### src/rtl/vga_console_writer_pkg.sv
// vga_console_writer_pkg: geometry, control codes, video-word layout and FSM states for the console writer
package vga_console_writer_pkg;
    localparam int COLS = 39;
    localparam int ROWS = 13;
    localparam logic [6:0] BLANK = 7'h20;
    localparam logic [8:0] CLR_COLOR = 9'h1FF;
    localparam logic [6:0] CH_LF = 7'h0A;
    localparam logic [6:0] CH_CR = 7'h0D;
    localparam logic [6:0] CH_BS = 7'h08;
    localparam logic [6:0] CH_FF = 7'h0C;
    localparam logic [6:0] CURSOR_GLYPH = 7'h5F;
    localparam logic [8:0] LAST_ADDR = 9'(ROWS * COLS - 1);
    localparam logic [8:0] LINE_LAST = 9'(COLS - 1);
    localparam logic [5:0] EOL_COL = 6'(COLS - 1);
    localparam logic [3:0] LAST_ROW = 4'(ROWS - 1);

    // video word: rgb in [15:7], char in [6:0]
    function automatic logic [15:0] video_word(input logic [8:0] rgb, input logic [6:0] ch);
        return {rgb, ch};
    endfunction

    localparam logic [15:0] BLANK_WORD = {CLR_COLOR, BLANK};

    typedef enum logic [1:0] {
        S_CLR_ALL,
        S_IDLE,
        S_CLR_LINE
`ifdef VGA_CONSOLE_CURSOR_EN
        , S_CUR_DRAW
`endif
    } state_t;
endpackage

### src/rtl/vga_cursor_ctr.sv
// vga_cursor_ctr: cursor row/col plus running row base (row*COLS) so the linear address needs no multiplier
module vga_cursor_ctr
    import vga_console_writer_pkg::*;
(
    input  logic       clk,
    input  logic       rst,
    input  logic       adv,
    input  logic       nl,
    input  logic       cr,
    input  logic       home,
    input  logic       bs,
    output logic [3:0] row,
    output logic [5:0] col,
    output logic [8:0] base,
    output logic [8:0] addr
);
    logic wrap_row;

    assign wrap_row = row == LAST_ROW;
    assign addr = base + 9'(col);

    always_ff @(posedge clk) begin
        if (rst || home) begin
            row <= '0;
            col <= '0;
            base <= '0;
        end else if (nl || (adv && col == EOL_COL)) begin
            col <= '0;
            row <= wrap_row ? '0 : row + 4'd1;
            base <= wrap_row ? '0 : base + 9'(COLS);
        end else if (adv) begin
            col <= col + 6'd1;
        end else if (cr) begin
            col <= '0;
        end else if (bs && col != '0) begin
            col <= col - 6'd1;
        end
    end
endmodule

### src/rtl/vga_console_writer.sv
// vga_console_writer: ASCII/control byte stream to registered video-memory writes with cursor and clears
// Optional visible cursor glyph when VGA_CONSOLE_CURSOR_EN is defined.
module vga_console_writer
    import vga_console_writer_pkg::*;
(
    input  logic        clk,
    input  logic        rst,
    input  logic        ch_valid,
    output logic        ch_ready,
    input  logic [6:0]  ch_data,
    input  logic [8:0]  ch_color,
    output logic        we,
    output logic [8:0]  mem_addr,
    output logic [15:0] mem_data,
    output logic [3:0]  cur_row,
    output logic [5:0]  cur_col
);
`ifdef VGA_CONSOLE_CURSOR_EN
    localparam logic CURSOR_EN = 1'b1;
    localparam state_t S_MOVED = S_CUR_DRAW;
`else
    localparam logic CURSOR_EN = 1'b0;
    localparam state_t S_MOVED = S_IDLE;
`endif

    state_t state, state_n;
    logic [8:0] cnt, cnt_n, row_base, cur_addr, addr_n;
    logic [15:0] data_n;
    logic we_n, adv, nl, cr, home, bs, printable;

    assign printable = ch_data >= BLANK && ch_data <= 7'h7E;

    vga_cursor_ctr u_cursor (
        .clk  (clk),
        .rst  (rst),
        .adv  (adv),
        .nl   (nl),
        .cr   (cr),
        .home (home),
        .bs   (bs),
        .row  (cur_row),
        .col  (cur_col),
        .base (row_base),
        .addr (cur_addr)
    );

    always_ff @(posedge clk) begin
        if (rst) begin
            state <= S_CLR_ALL;
            cnt <= '0;
            we <= 1'b0;
            mem_addr <= '0;
            mem_data <= '0;
        end else begin
            state <= state_n;
            cnt <= cnt_n;
            we <= we_n;
            mem_addr <= addr_n;
            mem_data <= data_n;
        end
    end

    always_comb begin
        state_n = state;
        cnt_n = cnt;
        we_n = 1'b0;
        addr_n = mem_addr;
        data_n = mem_data;
        adv = 1'b0;
        nl = 1'b0;
        cr = 1'b0;
        home = 1'b0;
        bs = 1'b0;
        ch_ready = 1'b0;
        case (state)
            S_CLR_ALL: begin
                we_n = 1'b1;
                addr_n = cnt;
                data_n = BLANK_WORD;
                cnt_n = (cnt == LAST_ADDR) ? '0 : cnt + 9'd1;
                state_n = (cnt == LAST_ADDR) ? S_MOVED : S_CLR_ALL;
            end
            S_CLR_LINE: begin
                we_n = 1'b1;
                addr_n = row_base + cnt;
                data_n = BLANK_WORD;
                cnt_n = (cnt == LINE_LAST) ? '0 : cnt + 9'd1;
                state_n = (cnt == LINE_LAST) ? S_MOVED : S_CLR_LINE;
            end
`ifdef VGA_CONSOLE_CURSOR_EN
            S_CUR_DRAW: begin
                we_n = 1'b1;
                addr_n = cur_addr;
                data_n = video_word(CLR_COLOR, CURSOR_GLYPH);
                state_n = S_IDLE;
            end
`endif
            default: begin
                ch_ready = 1'b1;
                if (ch_valid) begin
                    if (printable) begin
                        we_n = 1'b1;
                        addr_n = cur_addr;
                        data_n = video_word(ch_color, ch_data);
                        adv = 1'b1;
                        state_n = (cur_col == EOL_COL) ? S_CLR_LINE : S_MOVED;
                    end else if (ch_data == CH_LF || ch_data == CH_CR) begin
                        // with a visible cursor the old glyph is erased before moving
                        we_n = CURSOR_EN;
                        addr_n = cur_addr;
                        data_n = BLANK_WORD;
                        nl = ch_data == CH_LF;
                        cr = ch_data == CH_CR;
                        state_n = (ch_data == CH_LF) ? S_CLR_LINE : S_MOVED;
                    end else if (ch_data == CH_BS && cur_col != '0) begin
                        we_n = 1'b1;
                        addr_n = CURSOR_EN ? cur_addr : cur_addr - 9'd1;
                        data_n = BLANK_WORD;
                        bs = 1'b1;
                        state_n = S_MOVED;
                    end else if (ch_data == CH_FF) begin
                        home = 1'b1;
                        state_n = S_CLR_ALL;
                    end
                end
            end
        endcase
    end
endmodule

### config.mk
export PLATFORM = asap7
export DESIGN_NAME = vga_console_writer
export DESIGN_NICKNAME = d
export VERILOG_FILES = /design/src/rtl/vga_console_writer_pkg.sv /design/src/rtl/vga_cursor_ctr.sv /design/src/rtl/vga_console_writer.sv
export SDC_FILE = /design/constraint.sdc
export NUM_CORES = 1
export LEC_CHECK = 0
export BUFFER_PORTS_ARGS = -buffer_cell BUFx4_ASAP7_75t_R
export CAP_MARGIN = 20
export CORE_MARGIN = 2.5
export CORE_UTILIZATION = 30
export CORNER = TC
export DETAILED_ROUTE_END_ITERATION = 10
export PLACE_DENSITY = 0.49
export RECOVER_POWER = 100
export SLEW_MARGIN = 25
export SYNTH_ARGS = -nofsm -noshare
export SYNTH_HDL_FRONTEND = slang
export SYNTH_SLANG_ARGS = --single-unit
### constraint.sdc
# times in ps, capacitances in fF
create_clock -name clk -period 460 [get_ports clk]
set_input_delay 23 -clock clk [delete_from_list [all_inputs] [get_ports clk]]
set_output_delay 23 -clock clk [all_outputs]
set_load 2 [all_outputs]
==> flow_summary.toml, run 1 <==
[status]
status = "finished, final reports clean"

[floorplan]
fp-row-count = 50
die_area_um2 = 353
core_area_um2 = 185
start_util_pct = 30.9
die_height_um = 18.8
ioPinCount = 56
fp.dieW_um = 18.8

[critical_path]
ff2ff_setup_slack_ps = 17
worst_ep_required_time_ps = 508
endpoint_kind = "flop"
crit_path_max_incr_delay_ps = 72
cp_max_fo = 4
worst_setup_path_start_kind = "flop"
worstPathArrival_ps = 492
cp_slowest_cell = "DFFHQNx1"
crit_chain = "INVx1 -> FAx1 -> AO21x1 -> AO22x1 -> FAx1 -> INVx1 -> MAJx2 -> MAJx2 -> XOR2x2 -> NAND2x1 -> XNOR2x2 -> AO221x1 -> AOI21x1"
critPathKind = "reg2reg"

[detailed_routing]
drt-total-wl_um = 1360
wire_per_inst_um = 2.12
drtIter0Drc = 98
firstDrtPassIters = 4
wl_m2_um = 619
ant_nets = 0
via_per_inst = 6.78
dr_wl_m3_um = 589
m4WireLength_um = 97
vias = 4336
drc = 0

[yosys]
synth_comb_area_leader = "compound AO/OA/AOI/OAI gates"
yosys.area.top_type = "DFFHQNx1"
synth_seq_area_share_pct = 28.6
netlist_area_um2 = 57.1
synth_top_area_share_pct = 28.6
synth-simple-area-share_pct = 25.5
synth-adder-area-share_pct = 2.93
synthXorXnorAreaFrac_pct = 7.63
ys_top_cells_by_area = "DFFHQNx1 (29%), AO21x1 (5.2%), INVx1 (5.1%)"
syn_avg_cell_area_um2 = 0.119
syn_nets = 506
ys_seq_elements = 56
syn_inst = 482
synth-compound-area-share_pct = 26.4
ys_types = 34
synth_warnings = 1

[timing]
setup_viol = 0
relSlewSlack_pct = 69.3
rsz0062_at_grt = "false"
worst_pin_slew_ps = 98.2
hold_violations = 0
setup_tns_ps = 0
fin_worst_skew_ps = 4.57
slew_violations = 0
min_period_ps = 443
fmax_ghz = 2.25
fin_crit_sh_pct = 96.4

[global_routing]
track_usage_pct = 4.68
grt_pass1_wl_um = 2120
grt_pass1_vias = 3957
grt_overflow_total = 0
grt_max_degree = 21

[finish]
n_fill_cell = 923
fin_cells = 640
n_antenna_cell = 0
area_growth_pct = 17.0
nNetsFinal = 563
drive_above_1_share_pct = 37.6
regArea_um2 = 16.3
multiInputGateArea_um2 = 35.7

[clock_tree]
clk_latency_ps = 63
clock_sinks = 56
cts-buffers-inserted = 5
cts.htree.levels = 2
cts_tree = "built"
cts_buffer_depth = 2
cts_resized = 0
cts.clk_slew.worst_paths_ps = 35
cts_root_buf = "BUFx4"

[placement]
place.gp.congestion = 0.552
dp_cells = 624
dp_hpwl_um = 1090
io_buffer_count = 55

[pwr]
switching_share_pct = 24.1
seqPwrFrac_pct = 48.9
clkPwrFrac_pct = 38.2
vdd_drop_max_uv = 2130
leakage_uw = 0.0671
p_switching_uw = 73.1
power.internal_uw = 230
power_frac_comb_pct = 12.8
power_density_nw_per_um2 = 4540

[min_path]
hold_path.class = "in2reg"

[flow_run]
maxCapViolCount = 0
## stage by stage
step | setup WS [ps] | power, uW | hold WS, ps | area (um^2) | util [%]
CTS | 8.40 | 306 | 1.07 | 66.9 | 36.1
detailed placement | 12.7 | 193 | 58.3 | 64.9 | 35.1
global placement | 16.4 | 193 | 57.2 | 64.9 | 35.1
global route | 0.820 | 312 | 0.614 | 66.9 | 36.1
finish | 16.5 | 303 | 3.89 | 66.9 | 36.1
floorplan | 2.97 | 182 | 35.8 | 57.1 | -
## layer usage
metal	GRT usage, %	vias up	part of all wire [%]
M1	-	1758	-
M4	1.59	34	7.1
M5	1.32	0	3.7
M7	0	-	0
M3	8.36	179	43
M2	11.6	2365	46
M6	0	0	0
## logic make-up (layout without fill, tap and decap cells)
kind of cell / count (synthesis) / in the layout
AND/OR/NAND/NOR: 162 / 162
AO/OA/AOI/OAI: 131 / 131
buffers and inverters: 96 / 154
flip-flops: 56 / 56
XOR/XNOR: 27 / 27
adder cells (fa/ha/maj): 10 / 10
## worst max-delay path: cells and delay by family (launching register included)
kind                     cells  cell delay (ps)
AO/OA/AOI/OAI                4              109
XOR/XNOR                     2               65
adder cells (fa/ha/maj)      4              124
buffers and inverters        2               47
flip-flops                   1               72
AND/OR/NAND/NOR              1               12
## layout by cell type, fill, tap and decap left out
cell,netlist,routed
AND4x1,6,6
DFFHQNx1,56,56
OA22x2,3,3
OAI21x1,12,12
AO32x1,10,10
XNOR2x1,2,2
NAND2x1,32,32
OA21x2,19,19
OR2x2,13,13
OAI22x1,2,2
BUFx2,23,13
BUFx24,0,2
XOR2x2,7,7
BUFx4,0,60
BUFx3,4,8
INVx2,3,3
OA211x2,15,15
AO221x1,14,14
AO222x2,2,2
OR3x1,18,18
AO21x1,34,34
INVx1,66,66
BUFx6f,0,1
OR4x2,1,1
OR4x1,7,7
AO31x2,1,1
AND3x1,28,28
AND5x1,5,5
MAJx2,5,5
AOI211x1,4,4
INVx5,0,1
FAx1,5,5
AND2x2,30,31
XNOR2x2,18,18
NOR2x1,21,21
AO22x1,4,4
AOI21x1,11,11
## cells in the mapped netlist (all sizes together)
cell type  number
OAI22           2
AO222           2
AND3           28
OAI21          12
INV            69
OR3            18
AO221          14
AND5            5
OR2            13
NOR2           21
BUF            27
AO22            4
FA              5
AND2           31
OA21           19
AO32           10
AND4            6
MAJ             5
XNOR2          20
AOI21          11
AO21           34
OR4             8
AO31            1
OA211          15
XOR2            7
DFFHQN         56
AOI211          4
NAND2          32
OA22            3
## path summary, 6_finish.rpt
kind / startpoint / endpoint / depth (start not counted)
setup reg to reg: u_cursor.base[1] / mem_addr[7] / 13
hold reg to reg: mem_addr[1] / mem_addr[1] / 1
hold / removal: ch_valid / we / 2
setup / recovery: u_cursor.base[1] / mem_addr[7] / 13
## power by group through the flow
| stage | combinational (uW) | clock (uW) | sequential [uW] |
|---|---|---|---|
| finish | 38.9 | 116 | 148 |
| detailed placement | 38.3 | 0 | 155 |
| global placement | 38.1 | 0 | 155 |
| floorplan | 28.1 | 0 | 153 |
| CTS | 39.4 | 118 | 149 |
| global route | 41.2 | 122 | 149 |
## repair_timing
item | in CTS | in global routing
setup buffers | 0 | 1
setup endpoints to repair | 0 | 1
hold buffers | 7 | 0
hold endpoints to repair | 7 | 0
## registers in the layout, indices dropped and copies added (netlist names)
register,count
mem_data,16
we,1
u_cursor.row,4
cnt,9
u_cursor.col,6
u_cursor.base,9
mem_addr,9
state,2
## final cells by class
cell class                 instances  area share, %
sequential                        56           24.4
timing repair buffer              77           11.1
clock buffer                       7           2.07
inverter                          69           4.58
tap                              100           4.36
clock inverter                     1          0.153
multi-input combinational        330           53.3
Note: power is estimated with default switching activity, not from simulation.
==> run 2, diff against run 1 <==
- CORE_UTILIZATION: 30 -> 40
- PLACE_DENSITY: 0.49 -> 0.62
- REMOVE_ABC_BUFFERS: default -> 1
==> flow_summary.toml, run 2 (same netlist as run 1, synthesis figures left out) <==
[detailed_routing]
dr_wl_m3_um = 611
wire_per_inst_um = 2.11
wl_m2_um = 547
via_per_inst = 7.11
vias = 4443
m4WireLength_um = 109
ant_nets = 0
drtIter0Drc = 122
firstDrtPassIters = 3
drt-total-wl_um = 1320
drc = 0

[clock_tree]
cts_buffer_depth = 2
postCtsSetupRepairBufs = 0
cts.htree.levels = 2
cts_resized = 0
clk_latency_ps = 63
cts_tree = "built"
cts.clk_slew.worst_paths_ps = 33
clock_sinks = 56
cts_root_buf = "BUFx4"
cts-buffers-inserted = 5

[critical_path]
worst_setup_path_start_kind = "flop"
crit_chain = "BUFx3 -> NOR2x1 -> FAx1 -> AO21x1 -> AO22x1 -> FAx1 -> INVx1 -> MAJx2 -> MAJx2 -> XOR2x2 -> NAND2x1 -> XNOR2x2 -> AO221x1 -> AOI21x1"
cp_slowest_cell = "DFFHQNx1"
crit_buf_inv = 2
cp_max_fo = 9
cpLargestDelayFamily = "adder cells"
crit_path_max_incr_delay_ps = 58
worst_ep_required_time_ps = 510
critPathKind = "reg2reg"
endpoint_kind = "flop"
worstPathArrival_ps = 494

[timing]
holdWs_ps = 4.30
fin_worst_skew_ps = 3.99
relSlewSlack_pct = 64.6
fin_crit_sh_pct = 96.6
worst_pin_slew_ps = 113
hold_violations = 0
rsz0062_at_grt = "false"
setup_viol = 0
fmax_ghz = 2.25
min_period_ps = 445
slew_violations = 0

[finish]
mostFrequentLayoutCells = "INVx1 (66), BUFx4 (60), DFFHQNx1 (56), AO21x1 (34), NAND2x1 (32)"
nNetsFinal = 562
layout_commonest_cell = "INVx1"
largest_register = "mem_data"
area_growth_pct = 16.0
drive_above_1_share_pct = 37.5
n_antenna_cell = 0
n_fill_cell = 723
largest_register_ffs = 16

[flow_run]
maxCapViolCount = 0

[global_routing]
track_usage_pct = 5.54
grt_pass1_wl_um = 2070
grt_max_degree = 21
grt_overflow_total = 0
grt_pass1_vias = 3932

[floorplan]
die_area_um2 = 287
core_area_um2 = 138
start_util_pct = 41.4
fp-row-count = 43
die_height_um = 17.0
ioPinCount = 56
fp.dieW_um = 17.0

[placement]
place.gp.congestion = 0.554
io_buffer_count = 55
dp_hpwl_um = 1040

[status]
status = "finished, final reports clean"

[pwr]
power.total_uw = 303
vdd_drop_max_uv = 2450
leakage_uw = 0.0666
power_density_nw_per_um2 = 4570

[min_path]
hold_path.class = "in2reg"
-- run 2: cell types whose count changed in the layout (fill, tap and decap cells not counted), sizes merged --
| cell | before | now |
|---|---|---|
| BUF | 84 | 83 |
-- run 2: timing repair --
item                                   in CTS  in global routing
endpoints found under the hold margin       7                  1
hold buffers                                7                  1
setup endpoints to repair                   0                  1
-- run 2: final timing paths --
kind,from,endpoint,slack (ps),cells after the start
worst min-delay path,ch_valid,we,4,2
worst max register to register,u_cursor.base[0],mem_addr[7],15,14
worst min register to register,mem_addr[1],mem_addr[1],59,1
worst max-delay path,u_cursor.base[0],mem_addr[7],15,14
-- run 2: report_power, final --
part / total (uW) / leakage, uW / switching (uW) / internal, uW
clock network: 115 / 0.00216 / 51.1 / 64.4
registers: 149 / 0.0124 / 3.40 / 145
logic: 39.0 / 0.0520 / 18.1 / 20.8
-- run 2: routing by layer --
| layer | up-vias | GRT usage [%] | share of wire (%) |
|---|---|---|---|
| M5 | 0 | 1.53 | 3.6 |
| M4 | 38 | 1.95 | 8.3 |
| M1 | 1756 | - | - |
| M7 | - | 0 | 0 |
| M6 | 0 | 0 | 0 |
| M3 | 220 | 10.5 | 46 |
| M2 | 2429 | 13.0 | 42 |
-- run 2: layout make-up --
class                   instances  area [um^2]  share of cell area (%)
well taps                      86         2.51                    3.78
flip-flops and latches         56         16.3                    24.6
clock inverters                 1        0.102                   0.154
multi-input cells             330         35.7                    53.8
repair buffers                 76         7.25                    10.9
clock buffers                   7         1.39                    2.09
inverters                      69         3.06                    4.62
-- run 2: stage by stage --
stage	setup TNS (ps)	util, %	cells	worst slack (ps)	cell area, um^2
after floorplan	-7.60	-	455	-7.60	55.1
after global routing	0	48.1	625	0.902	66.3
final	0	48.1	625	15.4	66.3
after CTS	0	48.1	624	15.6	66.4
after detailed placement	0	46.7	609	17.2	64.4
after global placement	0	46.7	609	21.3	64.4
